$ cat src/rtl/sw_host_driver.sv
// Host-side sequencer for the Smith-Waterman accelerator: takes host commands,
// streams the T sequence into the accelerator, serves S chunks on request and
// returns the final score. Any stream underrun or zero-length command parks the
// block in ERROR until the host issues CLEAR.
module sw_host_driver #(
  parameter int PE_SIZE     = 64,
  parameter int PE_SIZE_LOG = 6,
  parameter int VEF_BIT     = 16
) (
  input  logic                   clk,
  input  logic                   rst_n,
  input  logic                   i_cmd_valid,
  input  logic [1:0]             i_cmd_op,
  input  logic [15:0]            i_t_len,
  input  logic [15:0]            i_s_len,
  output logic                   o_cmd_ready,
  input  logic [17:0]            i_t_word,
  input  logic                   i_t_word_valid,
  output logic                   o_t_word_ready,
  input  logic [2*PE_SIZE-1:0]   i_s_chunk,
  input  logic                   i_s_chunk_valid,
  output logic                   o_s_chunk_ready,
  output logic                   o_set_t,
  output logic                   o_start_cal,
  output logic [17:0]            o_t,
  output logic [2*PE_SIZE-1:0]   o_s,
  output logic [PE_SIZE_LOG:0]   o_s_valid,
  input  logic                   i_request_s,
  input  logic                   i_busy,
  input  logic [VEF_BIT-1:0]     i_result,
  input  logic                   i_valid,
  output logic                   o_done,
  output logic [VEF_BIT-1:0]     o_score,
  output logic                   o_error
);

  localparam logic [1:0] OP_CLEAR  = 2'b00;
  localparam logic [1:0] OP_LOAD_T = 2'b01;
  localparam logic [1:0] OP_RUN    = 2'b10;

  // Four-bit encoding leaves unused codes so a corrupted state is detectable.
  localparam logic [3:0] S_IDLE   = 4'd0;
  localparam logic [3:0] S_T_ARM  = 4'd1;
  localparam logic [3:0] S_T_LEN  = 4'd2;
  localparam logic [3:0] S_T_DATA = 4'd3;
  localparam logic [3:0] S_T_WAIT = 4'd4;
  localparam logic [3:0] S_CALC   = 4'd5;
  localparam logic [3:0] S_DRAIN  = 4'd6;
  localparam logic [3:0] S_ERROR  = 4'd7;

  logic [3:0]           state;
  logic [15:0]          t_len_q;
  logic [15:0]          t_rem;
  logic [15:0]          s_rem;
  logic [1:0]           wait_cnt;
  logic [2*PE_SIZE-1:0] s_buf;
  logic                 s_buf_full;

  logic                 s_take;
  logic                 s_from_buf;
  logic                 s_bypass;
  logic                 s_underrun;
  logic                 s_chunk_acc;
  logic [15:0]          s_take_n;

  // Bases delivered by one S request: the remainder, capped at one PE row.
  function automatic logic [15:0] chunk_take(input logic [15:0] rem);
    if (rem > 16'(PE_SIZE)) return 16'(PE_SIZE);
    return rem;
  endfunction

  // Nine bases leave per T word; the counter bottoms out at zero.
  function automatic logic [15:0] t_rem_next(input logic [15:0] rem);
    if (rem > 16'd9) return rem - 16'd9;
    return 16'd0;
  endfunction

  // S request decode: a score result pre-empts a request in the same cycle.
  always_comb begin
    s_take          = (state == S_CALC) && i_request_s && !i_valid && (s_rem != 16'd0);
    s_from_buf      = s_take && s_buf_full;
    s_bypass        = s_take && !s_buf_full && i_s_chunk_valid;
    s_underrun      = s_take && !s_buf_full && !i_s_chunk_valid;
    o_s_chunk_ready = (state == S_CALC) && (!s_buf_full || s_from_buf);
    s_chunk_acc     = o_s_chunk_ready && i_s_chunk_valid;
    s_take_n        = chunk_take(s_rem);
  end

  // Host and T-stream handshakes are decoded straight from the state.
  always_comb begin
    o_cmd_ready    = (state == S_IDLE);
    o_t_word_ready = (state == S_T_DATA);
    o_set_t        = (state == S_T_ARM) && i_t_word_valid;
    o_t            = '0;
    if (state == S_T_LEN)
      o_t = {2'b00, t_len_q};
    else if ((state == S_T_DATA) && i_t_word_valid)
      o_t = i_t_word;
  end

  // Sequencer, counters, S buffer and registered accelerator/status outputs.
  always_ff @(posedge clk or negedge rst_n) begin
    if (!rst_n) begin
      state       <= S_IDLE;
      t_len_q     <= '0;
      t_rem       <= '0;
      s_rem       <= '0;
      wait_cnt    <= '0;
      s_buf       <= '0;
      s_buf_full  <= 1'b0;
      o_start_cal <= 1'b0;
      o_done      <= 1'b0;
      o_s         <= '0;
      o_s_valid   <= '0;
      o_score     <= '0;
      o_error     <= 1'b0;
    end else begin
      o_start_cal <= 1'b0;
      o_done      <= 1'b0;
      o_s         <= '0;
      o_s_valid   <= '0;
      case (state)
        S_IDLE: begin
          if (i_cmd_valid) begin
            case (i_cmd_op)
              OP_LOAD_T: begin
                if (i_t_len != 16'd0) begin
                  t_len_q <= i_t_len;
                  state   <= S_T_ARM;
                end else begin
                  o_error <= 1'b1;
                  state   <= S_ERROR;
                end
              end
              OP_RUN: begin
                if (i_s_len != 16'd0) begin
                  s_rem       <= i_s_len;
                  s_buf_full  <= 1'b0;
                  o_start_cal <= 1'b1;
                  state       <= S_CALC;
                end else begin
                  o_error <= 1'b1;
                  state   <= S_ERROR;
                end
              end
              default: ;
            endcase
          end
        end
        S_T_ARM: begin
          if (i_t_word_valid) state <= S_T_LEN;
        end
        S_T_LEN: begin
          t_rem <= t_len_q;
          state <= S_T_DATA;
        end
        S_T_DATA: begin
          if (!i_t_word_valid) begin
            o_error <= 1'b1;
            state   <= S_ERROR;
          end else begin
            t_rem <= t_rem_next(t_rem);
            if (t_rem <= 16'd9) begin
              wait_cnt <= '0;
              state    <= S_T_WAIT;
            end
          end
        end
        S_T_WAIT, S_DRAIN: begin
          if (wait_cnt == 2'd3) begin
            if (!i_busy) state <= S_IDLE;
          end else begin
            wait_cnt <= wait_cnt + 2'd1;
          end
        end
        S_CALC: begin
          if (i_valid) begin
            o_score  <= i_result;
            o_done   <= 1'b1;
            wait_cnt <= '0;
            state    <= S_DRAIN;
          end else if (s_underrun) begin
            o_error <= 1'b1;
            state   <= S_ERROR;
          end
          if (s_from_buf || s_bypass) begin
            o_s       <= s_from_buf ? s_buf : i_s_chunk;
            o_s_valid <= s_take_n[PE_SIZE_LOG:0];
            s_rem     <= s_rem - s_take_n;
          end
          if (s_from_buf) begin
            s_buf_full <= s_chunk_acc;
            if (s_chunk_acc) s_buf <= i_s_chunk;
          end else if (s_chunk_acc && !s_bypass) begin
            s_buf_full <= 1'b1;
            s_buf      <= i_s_chunk;
          end
        end
        S_ERROR: begin
          if (i_cmd_valid && (i_cmd_op == OP_CLEAR)) begin
            o_error <= 1'b0;
            state   <= S_IDLE;
          end
        end
        default: state <= S_IDLE;
      endcase
    end
  end

endmodule

$ cat config.mk
export PLATFORM = ihp-sg13g2
export DESIGN_NAME = sw_host_driver
export DESIGN_NICKNAME = d
export VERILOG_FILES = /design/src/rtl/sw_host_driver.sv
export SDC_FILE = /design/constraint.sdc
export NUM_CORES = 1
export LEC_CHECK = 0
export BUFFER_PORTS_ARGS = -buffer_cell sg13g2_buf_2
export CORE_MARGIN = 20
export CORE_UTILIZATION = 28
export DETAILED_ROUTE_END_ITERATION = 12
export PLACE_DENSITY_LB_ADDON = 0.25
export SYNTH_ARGS = -nofsm -noshare
export SYNTH_HDL_FRONTEND = slang
export SYNTH_SLANG_ARGS = --single-unit
$ cat constraint.sdc
create_clock -name clk -period 1.61 [get_ports clk]
set_input_delay 0.161 -clock clk [delete_from_list [all_inputs] [get_ports clk]]
set_output_delay 0.161 -clock clk [all_outputs]
set_load 0.02 [all_outputs]
# Word-level counts from Yosys, hierarchy flattened

Index checks and enable logic that the tools add are counted.

Add/subtract/negate cells: 3
Magnitude comparators: 3
Equality and inequality tests: 32
Muxes and demuxes: 64
Reduce and logical (&&, ||, !) cells: 39

Operator list:

| kind                                                                             | number |
|---|---|
| 128-bit two-way mux                                                              | 6 |
| 16-bit two-way mux                                                               | 9 |
| 16-bit one-hot mux with 2 select lines                                           | 2 |
| 16-bit nonzero test                                                              | 3 |
| 18-bit two-way mux                                                               | 2 |
| 4-bit two-way mux                                                                | 9 |
| 4-bit one-hot mux with 7 select lines                                            | 1 |
| 1-bit two-way mux                                                                | 22 |
| 2-bit != test, second input constant                                             | 11 |
| 4-bit by 3-bit == test with 1-bit output, second input constant                  | 4 |
| 16-bit by 4-bit greater-than comparator with 1-bit output, second input constant | 1 |
| 16-bit by 7-bit greater-than comparator with 1-bit output, second input constant | 1 |
| 16-bit by 4-bit <= comparator with 1-bit output, second input constant           | 1 |
| 16-bit subtractor                                                                | 1 |
| 16-bit by 4-bit subtractor with 16-bit output, second input constant             | 1 |
| 5-bit AND reduction                                                              | 3 |
| 7-bit two-way mux                                                                | 2 |
| 1-bit logical AND                                                                | 13 |
| 2-bit two-way mux                                                                | 5 |
| 2-bit by 1-bit != test with 1-bit output, second input constant                  | 5 |
| 3-bit != test, second input constant                                             | 3 |
| 9-bit AND reduction                                                              | 1 |
| 4-bit by 2-bit == test with 1-bit output, second input constant                  | 2 |
| 4-bit one-hot mux with 2 select lines                                            | 1 |
| other kinds (22)                                                                 | 32 |

Register bits after elaboration: 337
Bits of input ports: 204
Output and inout bits: 176
Logic and storage cells: 154

# Logic depth before layout (Yosys ltp)

Gate-level depths: netlist of run 1.

Depth after elaboration: 12
Depth in mapped cells: 11
Gate-level depth less buffers: 8

# Least setup slack after synthesis of run 1

No wires, ideal clock.

Kind: register -> register
Start: reg s_rem[13]
End: reg s_buf[100]
Setup time: 0.122 ns
Data arrival time: 1.366 ns
Path slack: 0.122 ns
Stages on the path, launching flop included: 9
Buffers on the path: 2
Period minus slack after synthesis: 1.488 ns
Cells stage by stage: dfrbpq_1 -> nor4_2 -> nand3_1 -> o21ai_1 -> xnor2_1 -> nor3_2 -> buf_16 -> buf_16 -> mux2_1

Word-level cells in the longest chain between the ends: 9
Elaborated cells on any way between the ends: 14
Those cells by class: eq/ne: 1; mux: 1; reduce/logical: 12

Ends and longest elaborated chain:

| item                                 | line | text |
|---|---|---|
| start: declaration                   | 54   | `logic [15:0] s_rem;` |
| start signal: assignment             | 137  | `s_rem <= i_s_len;` |
| start signal: assignment             | 189  | `s_rem <= s_rem - s_take_n;` |
| 16-bit nonzero test *                | 80   | `s_take = (state == S_CALC) && i_request_s && !i_valid && (s_rem != 16'd0);` |
| 1-bit logical AND *                  | 80   |  |
| 1-bit logical AND                    | 81   | `s_from_buf = s_take && s_buf_full;` |
| 1-bit logical OR                     | 84   | `o_s_chunk_ready = (state == S_CALC) && (!s_buf_full \|\| s_from_buf);` |
| 1-bit logical AND                    | 84   |  |
| 1-bit logical AND                    | 85   | `s_chunk_acc = o_s_chunk_ready && i_s_chunk_valid;` |
| 1-bit logical AND                    | 194  | `end else if (s_chunk_acc && !s_bypass) begin` |
| 2-bit nonzero test (no source line)  | -    |  |
| 3-bit AND reduction (no source line) | -    |  |
| end signal: assignment               | 193  | `if (s_chunk_acc) s_buf <= i_s_chunk;` |
| end signal: assignment               | 196  | `s_buf <= i_s_chunk;` |
| end: declaration                     | 56   | `logic [2*PE_SIZE-1:0] s_buf;` |

Every way passes the cells marked *; elsewhere a longest branch is shown, timed or not.
A chain may end at the register's enable or synchronous reset.

# Final worst setup path of run 1

Start: reg s_rem[11]
End: reg s_buf[32]

Same word-level chain as after synthesis.

==> results of run 1 <==
worst max path at each step:
stage / start / to / cells after the start
2_1_floorplan: s_rem[13]$_DFFE_PN0P_ / s_buf[100]$_DFFE_PN0P_ / 8
3_3_place_gp: s_rem[5]$_DFFE_PN0P_ / s_buf[6]$_DFFE_PN0P_ / 8
3_5_place_dp: s_rem[5]$_DFFE_PN0P_ / s_buf[90]$_DFFE_PN0P_ / 9
4_1_cts: s_rem[11]$_DFFE_PN0P_ / s_buf[90]$_DFFE_PN0P_ / 10
5_1_grt: s_rem[11]$_DFFE_PN0P_ / s_buf[1]$_DFFE_PN0P_ / 10
6_report: s_rem[11]$_DFFE_PN0P_ / s_buf[32]$_DFFE_PN0P_ / 10
metal layers:
metal / share of wire / vias up
Metal5: 0 / -
Metal4: 0.0097 / 0
Metal3: 0.45 / 117
Metal2: 0.54 / 5091
Metal1: - / 5646
where the power goes:
group | switching (mW) | total (mW) | internal [mW]
clock | 2.52 | 7.66 | 5.14
sequential | 0.982 | 15.8 | 14.8
combinational | 2.61 | 5.43 | 2.82
total | 6.11 | 28.9 | 22.7
state kept, by name (all words and copies together) (netlist names):
register	flops
o_start_cal	1
s_rem	16
s_buf_full	1
o_s_valid	7
t_rem	16
t_len_q	16
o_done	1
wait_cnt	2
o_s	128
s_buf	128
o_score	16
state	3
o_error	1
per-stage QoR:
stage	hold WS [ns]	worst slack (ns)
floorplan	0.258	0.122
global placement	0.283	-0.0765
detailed placement	0.280	-0.0614
CTS	0.000206	0.00219
global route	-0.00377	-0.0524
finish	0.0667	0.0832
worst reg2reg max path: stages, from the launching register on:
cell,delay (ns)
sg13g2_dfrbpq_2,0.18
sg13g2_nor4_2,0.16
sg13g2_nand3_1,0.14
sg13g2_o21ai_1,0.11
sg13g2_buf_2,0.11
sg13g2_xnor2_1,0.07
sg13g2_nor3_2,0.13
sg13g2_buf_8,0.15
sg13g2_buf_8,0.11
sg13g2_buf_8,0.09
sg13g2_mux2_1,0.16
synth_stat cells:
cell	count
sg13g2_a21o_1	4
sg13g2_a21oi_1	18
sg13g2_a21oi_2	1
sg13g2_a221oi_1	3
sg13g2_a22oi_1	162
sg13g2_and2_1	12
sg13g2_and3_1	5
sg13g2_and4_1	3
sg13g2_buf_1	59
sg13g2_buf_16	13
sg13g2_buf_2	17
sg13g2_buf_4	3
sg13g2_buf_8	1
sg13g2_dfrbpq_1	336
sg13g2_inv_1	40
sg13g2_inv_2	2
sg13g2_mux2_1	156
sg13g2_mux2_2	8
sg13g2_nand2_1	21
sg13g2_nand2b_1	11
sg13g2_nand3_1	16
sg13g2_nand3b_1	3
sg13g2_nand4_1	8
sg13g2_nor2_1	167
sg13g2_nor2b_1	7
sg13g2_nor3_1	11
sg13g2_nor3_2	3
sg13g2_nor4_1	16
sg13g2_nor4_2	2
sg13g2_o21ai_1	61
sg13g2_or2_1	6
sg13g2_or2_2	2
sg13g2_or4_1	1
sg13g2_xnor2_1	2
timing repair:
item / in CTS / in global routing
hold buffers: 0 / 1
pin swaps: 2 / 2
gates resized for setup: 5 / 36
setup buffers: 1 / 12
endpoints found under the setup margin: 91 / 146
hold endpoints to repair: 0 / 1
layout by cell type (no fill, tap or decap), drive strengths merged, types with 2 or more instances in the layout:
cell,n
and3,5
or2,8
and4,3
a21o,4
o21ai,61
nand3,16
nand4,8
nand3b,3
a21oi,19
nand2b,11
dfrbpq,336
nor2b,7
nor4,18
xnor2,2
nand2,21
inv,42
nor2,167
a22oi,162
nor3,14
and2,12
buf,678
a221oi,3
mux2,164
final cells by class:
cell class                      instances  share of cell area
Inverter                               42             0.00690
Timing Repair Buffer                  622               0.186
Multi-Input combinational cell        709               0.241
Clock buffer                           57              0.0769
Sequential cell                       336               0.489
logic make-up after synthesis:
| family | Yosys count |
|---|---|
| DFF | 336 |
| and+or+nand+nor | 294 |
| AOI/OAI and AO/OA | 249 |
| muxes | 164 |
| buffers and inverters | 135 |
| xor gates and xnor gates | 2 |
==> qor.yml, run 1 <==
worst_setup_path:
  rr_endpoint: "s_buf[32]$_DFFE_PN0P_"
  peak_fanout_along_the_critical_path: 8
  criticalPathCategory: "reg -> reg"
  crit_chain: "nor4_2 -> nand3_1 -> o21ai_1 -> buf_2 -> xnor2_1 -> nor3_2 -> buf_8 -> buf_8 -> buf_8 -> mux2_1"
  cp_top_family: "buffers and inverters"
  critical_path.startpoint_type: "register"
  source_of_the_worst_register_to_register_timing_path: "s_rem[11]$_DFFE_PN0P_"
  ff2ff_setup_slack_ns: 0.08
  depth_of_the_most_critical_reg_to_reg_path: 10
  buf_inv_on_cp: 4
  crit_path_end_kind: "register"
  timing.critical_path.mode_cell: "sg13g2_buf_8"
  critical_path_required_ns: 1.77
  critical_path.slowest_cell: "sg13g2_dfrbpq_2"
  critPathMaxStageDelay_ns: 0.18
  critPathArrivalTime_ns: 1.69
die:
  fp.dieH_um: 345
  die_w_um: 345
  num_rows: 79
  design.die.area_um2: 119000
  tap_cells: 0
  core_region_um2: 90900
  number_of_top_level_design_ports: 380
  starting_utilization_of_the_core_area: 0.286
finish:
  nets: 1966
  regArea_um2: 16500
  n_antenna_cell: 0
  final_layout_size_suffix_gt1_frac: 0.307
  final_util: 0.370
  fill_cells: 5623
  syn2layout_area_growth_pct: 29.3
  final_cells: 1766
  area_taken_by_multi_input_logic_gates_um2: 8100
  post-route-cell-area_um2: 33600
logic_synthesis:
  dominant_cells_by_area_after_synthesis: "sg13g2_dfrbpq_1 (63%), sg13g2_mux2_1 (11%), sg13g2_a22oi_1 (6.8%)"
  synth_compound_gate_area_share: 0.0993
  synth-seq-area-share: 0.633
  synth_area_leader_cell: "sg13g2_dfrbpq_1"
  yosys-mux-area-fraction: 0.115
  synth_comb_area_leader: "multiplexers"
  yosys.area.top_type_share: 0.633
  number_of_synthesized_register_bits: 336
  synthDistinctLibCells: 34
  synth_net_count: 1384
  synthXorXnorAreaFrac: 0.00112
  syn-mean-instance-area_um2: 22.0
  mapped_area_um2: 26000
  synthesis.yosys.warnings: 1
  syn_inst: 1180
  synth_simple_gate_area_frac: 0.0950
clocking:
  clockBufferDepth: 3
  numCtsBuffers: 51
  cts_tree: "done"
  htree_levels: 3
  ctsRootBufferMaster: "sg13g2_buf_16"
  worstSkewPairLatency_ns: 0.28
  cts.clk_slew.worst_paths_ns: 0.03
  clock_sinks: 336
timing:
  final.setup_skew_ns: 0.00745
  finalCritPeriodShare: 0.948
  finalCriticalPeriod_ns: 1.53
  slew_headroom: 0.849
  totalNegativeSetupSlack_ns: 0
  final_hold_viol_count: 0
  drv_fanout: 0
  max_slew.worst_pin.slew_ns: 0.379
  fmax_mhz: 655
  setup_viol: 0
  maxSlewViolCount: 0
  setup_repair_after_global_routing_missed_its_margin: "yes"
routing:
  routedLengthmetal2_um: 33000
  drtPass1Iterations: 5
  metal4_length_um: 599
  1st_iter_drt_viols: 469
  vias_per_cell: 6.15
  postRouteAntennaNets: 0
  wire_per_inst_um: 34.8
  route.vias.total: 10900
  detail_route.drc_violations: 0
  wl_metal3_um: 27900
  detail_route.wirelength_um: 61500
global_route:
  globalRouteTotalUtil: 0.0658
  global_route.usage.metal3: 0.110
  number_of_global_route_vias_before_repair: 11800
  grt_pass1_wl_um: 89300
  number_of_antenna_violations_at_the_first_check_in_global_routing: 0
  grt_use_metal2: 0.157
  grt_start_max_net_pins: 9
  grtUsagemetal4: 0.0000713
  globalRoute.busiestLayer: "Metal2"
  grt_overflow: 0
place:
  routabilityCongestion: 0.542
  io_buffers: 379
  place_area_um2: 30500
  place_inst: 1695
  detailedPlacementHpwl_um: 49400
flow_run:
  cap_violations: 0
worst_hold_path:
  min_path_cells: 3
  hold_path_end: "o_s[41]$_DFF_PN0_"
  min_path_type: "in -> reg"
  worst_hold_startpoint: "i_s_chunk[41]"
pwr:
  max-vdd-ir-drop_mv: 6.88
  cellPowerDensity_nw_per_um2: 858
  leakage_nw: 3830
  fin_total_pwr_mw: 28.9
run_status:
  outcome: "completed"
(Power assumes the default switching activity.)
==> inputs of run 2 (changes only) <==
Settings changed: RECOVER_POWER set to 50.
==> run 2 against run 1 <==
Combinational power is essentially flat. Fmax grew 0.18%. Final cell count is the same. Die area is the same. Global-route usage is the same. Clock skew grew 0.00060 ns. Core utilization shrank 0.20 points. Clock power is essentially flat. First-iteration DRC count grew 4.7%.
==> qor.yml, run 2 (synthesis gave the netlist of run 1 again) <==
global_route:
  globalRouteTotalUtil: 0.0658  # unchanged
  grt_overflow: 0  # unchanged
  number_of_global_route_vias_before_repair: 11800  # unchanged
  number_of_antenna_violations_at_the_first_check_in_global_routing: 0  # unchanged
  grt_start_max_net_pins: 9  # unchanged
  grt_pass1_wl_um: 89300  # unchanged
finish:
  layout_commonest_cell: "sg13g2_buf_2"
  syn2layout_area_growth_pct: 28.6
  layout_top_registers: "o_s x128, s_buf x128"
  layout_common_cells: "sg13g2_buf_2 (348), sg13g2_dfrbpq_1 (335), sg13g2_buf_1 (228)"
  final_layout_size_suffix_gt1_frac: 0.267  # -0.0402
  nets: 1966  # unchanged
  post-route-cell-area_um2: 33500  # -0.54%
  n_antenna_cell: 0  # unchanged
timing:
  drv_fanout: 0  # unchanged
  finalCritPeriodShare: 0.947  # -0.00169
  finalCriticalPeriod_ns: 1.52  # -0.00272 ns
  whs_ns: 0.0670  # +0.000312 ns
  final_hold_viol_count: 0  # unchanged
  setup_repair_after_global_routing_missed_its_margin: "yes"
  max_slew.worst_pin.slew_ns: 0.383  # +0.00435 ns
  fmax_mhz: 656  # +0.18%
  maxSlewViolCount: 0  # unchanged
  totalNegativeSetupSlack_ns: 0  # unchanged
  slew_headroom: 0.847  # -0.00174
  final.setup_skew_ns: 0.00806  # +0.000605 ns
  setup_viol: 0  # unchanged
clocking:
  clock_sinks: 336  # unchanged
  clockBufferDepth: 3  # unchanged
  htree_levels: 3  # unchanged
  ctsRootBufferMaster: "sg13g2_buf_16"
  worstSkewPairLatency_ns: 0.28  # about the same
  cts.clk_slew.worst_paths_ns: 0.03  # about the same
  numCtsBuffers: 51  # unchanged
  cts_tree: "done"
die:
  core_region_um2: 90900  # unchanged
  die_w_um: 345  # unchanged
  design.die.area_um2: 119000  # unchanged
  num_rows: 79  # unchanged
  number_of_top_level_design_ports: 380  # unchanged
  tap_cells: 0  # unchanged
  fp.dieH_um: 345  # unchanged
  starting_utilization_of_the_core_area: 0.286  # unchanged
worst_setup_path:
  crit_path_end_kind: "register"
  critPathArrivalTime_ns: 1.69  # about the same
  criticalPathCategory: "reg -> reg"
  critical_path_required_ns: 1.77  # about the same
  critical_path.startpoint_type: "register"
  ff2ff_setup_slack_ns: 0.09  # about the same
  peak_fanout_along_the_critical_path: 8  # unchanged
pwr:
  cellPowerDensity_nw_per_um2: 862  # +0.46%
  max-vdd-ir-drop_mv: 6.89  # +0.14%
  leakage_nw: 3830  # about the same
place:
  routabilityCongestion: 0.542  # unchanged
  detailedPlacementHpwl_um: 49400  # unchanged
  io_buffers: 379  # unchanged
  place_area_um2: 30500  # unchanged
routing:
  drtPass1Iterations: 5  # unchanged
  wire_per_inst_um: 34.8  # -0.13%
  detail_route.wirelength_um: 61500  # -0.13%
  metal4_length_um: 637  # +6.3%
  route.vias.total: 10900  # +0.074%
  1st_iter_drt_viols: 491  # +4.7%
  vias_per_cell: 6.15  # about the same
  detail_route.drc_violations: 0  # unchanged
  routedLengthmetal2_um: 32900  # -0.42%
  postRouteAntennaNets: 0  # unchanged
  wl_metal3_um: 27900  # about the same
worst_hold_path:
  min_path_type: "in -> reg"
run_status:
  outcome: "completed"
flow_run:
  cap_violations: 0  # unchanged
[run 2: worst max-delay path, cell delays in order (launching register included)]
cell and delay (ns):
sg13g2_dfrbpq_2 0.18, sg13g2_nor4_2 0.16, sg13g2_nand3_1 0.14, sg13g2_o21ai_1 0.11
sg13g2_buf_2 0.11, sg13g2_xnor2_1 0.07, sg13g2_nor3_2 0.12, sg13g2_buf_8 0.15
sg13g2_buf_8 0.11, sg13g2_buf_8 0.09, sg13g2_mux2_1 0.15
[run 2: timing repair]
item,CTS,global route
setup buffers,1,12
setup endpoints to repair,91,146
gates cloned,0,0
pin swaps,2,2
gates resized for setup,5,36
hold buffers,0,1
hold endpoints to repair,0,1
[run 2: power breakdown]
group | total (mW) | switching, mW | internal (mW)
Sequential | 15.8 | 0.980 | 14.8
Clock | 7.66 | 2.52 | 5.14
Combinational | 5.41 | 2.61 | 2.80
Total | 28.8 | 6.10 | 22.7
[run 2: cell type report]
class	instances	area, µm²
inverters	42	232
flip-flops and latches	336	16500
fillers	5664	57400
multi-input cells	709	8100
clock buffers	57	2590
repair buffers	622	6070
[run 2: final timing paths]
kind | depth (start not counted) | endpoint | start
min reg2reg | 1 | o_s_valid[1]$_DFF_PN0_ | s_rem[1]$_DFFE_PN0P_
max in group asynchronous | 5 | s_buf[41]$_DFFE_PN0P_ | rst_n
max reg2reg | 10 | s_buf[33]$_DFFE_PN0P_ | s_rem[11]$_DFFE_PN0P_
max | 10 | s_buf[33]$_DFFE_PN0P_ | s_rem[11]$_DFFE_PN0P_
min | 3 | o_s[41]$_DFF_PN0_ | i_s_chunk[41]
min in group asynchronous | 1 | o_s[27]$_DFF_PN0_ | rst_n
[run 2: per-stage QoR]
step	total power [mW]	utilization	setup WS (ns)	std cells
after floorplan	19.2	-	0.122	1180
after global placement	21.1	0.335	-0.0765	1695
after detailed placement	21.2	0.335	-0.0614	1695
after CTS	28.9	0.364	0.00219	1753
after global routing	30.0	0.368	-0.0524	1766
final	28.8	0.368	0.0860	1766
[run 2: metal layers]
metal   track usage  part of all wire
Metal2        0.157              0.54
Metal3        0.110              0.45
Metal4    0.0000713             0.010
Metal5            0                 0
==> inputs of run 3 (changes only) <==
Settings changed: REMOVE_ABC_BUFFERS set to 1.
==> run 3 against run 2 <==
Combinational power grew 3%. Critical endpoint is now t_rem[15]$_DFFE_PN0P_. Largest cell class unchanged. Critical path type unchanged. Highest routed layer unchanged. Clock skew shrank 0.0011 ns. Critical path depth grew 7. Register-to-register slack lost 0.06 ns. Wire length grew 0.23%.
==> qor.yml, run 3 (synthesis gave the netlist of run 1 again) <==
run_status:
  outcome: "completed"
place:
  place_area_um2: 30500  # +0.12%
  routabilityCongestion: 0.572  # +5.5%
  pre_cts_slack_ns: -0.233  # -0.172 ns
  detailedPlacementHpwl_um: 49500  # +0.16%
  place_inst: 1694  # -0.059%
  io_buffers: 379  # unchanged
timing:
  final_hold_viol_count: 0  # unchanged
  maxSlewViolCount: 0  # unchanged
  whs_ns: 0.0693  # +0.00230 ns
  drv_fanout: 0  # unchanged
  totalNegativeSetupSlack_ns: 0  # unchanged
  slew_headroom: 0.781  # -0.0665
  setup_ws_ns: 0.0305  # -0.0555 ns
  finalCriticalPeriod_ns: 1.58  # +0.0555 ns
  fmax_mhz: 633  # -3.5%
  setup_viol: 0  # unchanged
  max_slew.worst_pin.slew_ns: 0.550  # +0.167 ns
  final.setup_skew_ns: 0.00699  # -0.00107 ns
  setup_repair_after_global_routing_missed_its_margin: "yes"
  finalCritPeriodShare: 0.981  # +0.0345
clocking:
  cts.clk_slew.worst_paths_ns: 0.02  # about the same
  ctsRootBufferMaster: "sg13g2_buf_16"
  cts_tree: "done"
  numCtsBuffers: 51  # unchanged
  worstSkewPairLatency_ns: 0.28  # about the same
  htree_levels: 3  # unchanged
  clock_sinks: 336  # unchanged
  postCtsHoldBufs: 0  # unchanged
  clockBufferDepth: 3  # unchanged
worst_setup_path:
  cp_top_family: "buffers and inverters"
  critical_path.slowest_cell: "sg13g2_dfrbpq_2"
  criticalPathCategory: "reg -> reg"
  critical_path_required_ns: 1.77  # about the same
  critical_path.startpoint_type: "register"
  crit_chain: "buf_8 -> buf_16 -> nand2b_2 -> buf_1 -> buf_1 -> buf_1 -> buf_1 -> buf_2 -> buf_2 -> buf_1 -> buf_1 -> buf_1 -> buf_1 -> buf_1 -> buf_1 -> a22oi_1 -> nand2b_1"
  critPathMaxStageDelay_ns: 0.20  # +0.02 ns
  peak_fanout_along_the_critical_path: 7  # -1
  critPathArrivalTime_ns: 1.74  # +0.05 ns
  crit_path_end_kind: "register"
  buf_inv_on_cp: 14  # +10
  timing.critical_path.mode_cell: "sg13g2_buf_1"
pwr:
  comb_power_share: 0.193  # +0.006
  leakage_nw: 3840  # +0.23%
  total_switching_power_mw: 6.13  # +0.40%
  sw_share: 0.211  # -0.000239
  max-vdd-ir-drop_mv: 13.8  # +100%
  cellPowerDensity_nw_per_um2: 869  # +0.88%
  fin_total_pwr_mw: 29.0  # +0.51%
  seqPwrFrac: 0.544  # -0.003
  p_clk_frac: 0.263  # -0.003
  p_int_mw: 22.8  # +0.54%
finish:
  fill_cells: 5649  # -0.26%
  layout_common_cells: "sg13g2_dfrbpq_1 (333), sg13g2_buf_1 (294), sg13g2_buf_2 (287)"
  layout_top_registers: "o_s x128, s_buf x128"
  final_util: 0.367  # -0.00136
  final_cells: 1771  # +0.28%
  nets: 1971  # +0.25%
  layout_commonest_cell: "sg13g2_dfrbpq_1"
  post-route-cell-area_um2: 33300  # -0.37%
  syn2layout_area_growth_pct: 28.1
  n_antenna_cell: 0  # unchanged
  final_layout_size_suffix_gt1_frac: 0.235  # -0.0318
global_route:
  grt_pass1_wl_um: 90400  # +1.2%
  grt_overflow: 0  # unchanged
  grt_start_max_net_pins: 9  # unchanged
  number_of_antenna_violations_at_the_first_check_in_global_routing: 0  # unchanged
  globalRouteTotalUtil: 0.0660  # +0.000223
  number_of_global_route_vias_before_repair: 12100  # +2.5%
worst_hold_path:
  min_path_type: "in -> reg"
die:
  number_of_top_level_design_ports: 380  # unchanged
  die_w_um: 345  # unchanged
  tap_cells: 0  # unchanged
  num_rows: 79  # unchanged
  starting_utilization_of_the_core_area: 0.286  # unchanged
  fp.dieH_um: 345  # unchanged
  core_region_um2: 90900  # unchanged
  design.die.area_um2: 119000  # unchanged
routing:
  route.vias.total: 10800  # -0.58%
  postRouteAntennaNets: 0  # unchanged
  wire_per_inst_um: 34.8  # about the same
  detail_route.drc_violations: 0  # unchanged
  drtPass1Iterations: 5  # unchanged
  vias_per_cell: 6.10  # -0.86%
  detail_route.wirelength_um: 61600  # +0.23%
  1st_iter_drt_viols: 338  # -31%
flow_run:
  cap_violations: 0  # unchanged
## run 3: cell count changes in the layout (fill, tap and decap cells not counted), moves of 2 or more
cell,change
sg13g2_buf_1,+66
sg13g2_buf_2,-61
sg13g2_buf_8,+14
sg13g2_buf_4,-7
sg13g2_buf_16,-6
sg13g2_dfrbpq_1,-2
sg13g2_dfrbpq_2,+2
sg13g2_nor2_1,-2
sg13g2_nor2_2,+2
## run 3: path summary, 6_finish.rpt
check                                           from  cells after the start                endpoint  slack (ns)
worst max-delay path            state[2]$_DFFE_PN0P_                     17   t_rem[15]$_DFFE_PN0P_        0.03
worst min-delay path                     i_result[1]                      2  o_score[1]$_DFFE_PN0P_        0.07
worst max register to register  state[2]$_DFFE_PN0P_                     17   t_rem[15]$_DFFE_PN0P_        0.03
worst min register to register  s_rem[3]$_DFFE_PN0P_                      1  o_s_valid[3]$_DFF_PN0_        0.29
max in group asynchronous                      rst_n                      5   s_buf[54]$_DFFE_PN0P_        0.40
min in group asynchronous                      rst_n                      1  s_buf_full$_DFFE_PN0P_        0.33
## run 3: area by class of cell
cell class,count,area (µm²),area share
flip-flops and latches,336,16500,0.494
repair buffers,627,5940,0.178
clock buffers,57,2590,0.0776
inverters,42,234,0.00702
multi-input cells,709,8110,0.243
## run 3: power groups by stage
stage	Clock, mW	Combinational, mW	Sequential [mW]
2_1_floorplan	0	3.37	15.8
3_3_place_gp	0	5.28	15.9
3_5_place_dp	0	5.36	15.8
4_1_cts	7.76	5.49	15.8
5_1_grt	8.06	6.16	16.0
6_report	7.64	5.59	15.8
## run 3: what timing repair did
action,4_1_cts,5_1_grt
pin swaps,4,7
setup endpoints to repair,120,143
gates resized for setup,22,27
setup buffers,18,6
## run 3: per-layer routing
metal	routed length [µm]	share of wire	vias up	track usage
Metal1	-	-	5649	-
Metal5	0	0	-	0
Metal3	31000	0.50	86	0.119
Metal4	583	0.0095	0	0.000356
Metal2	30100	0.49	5064	0.147
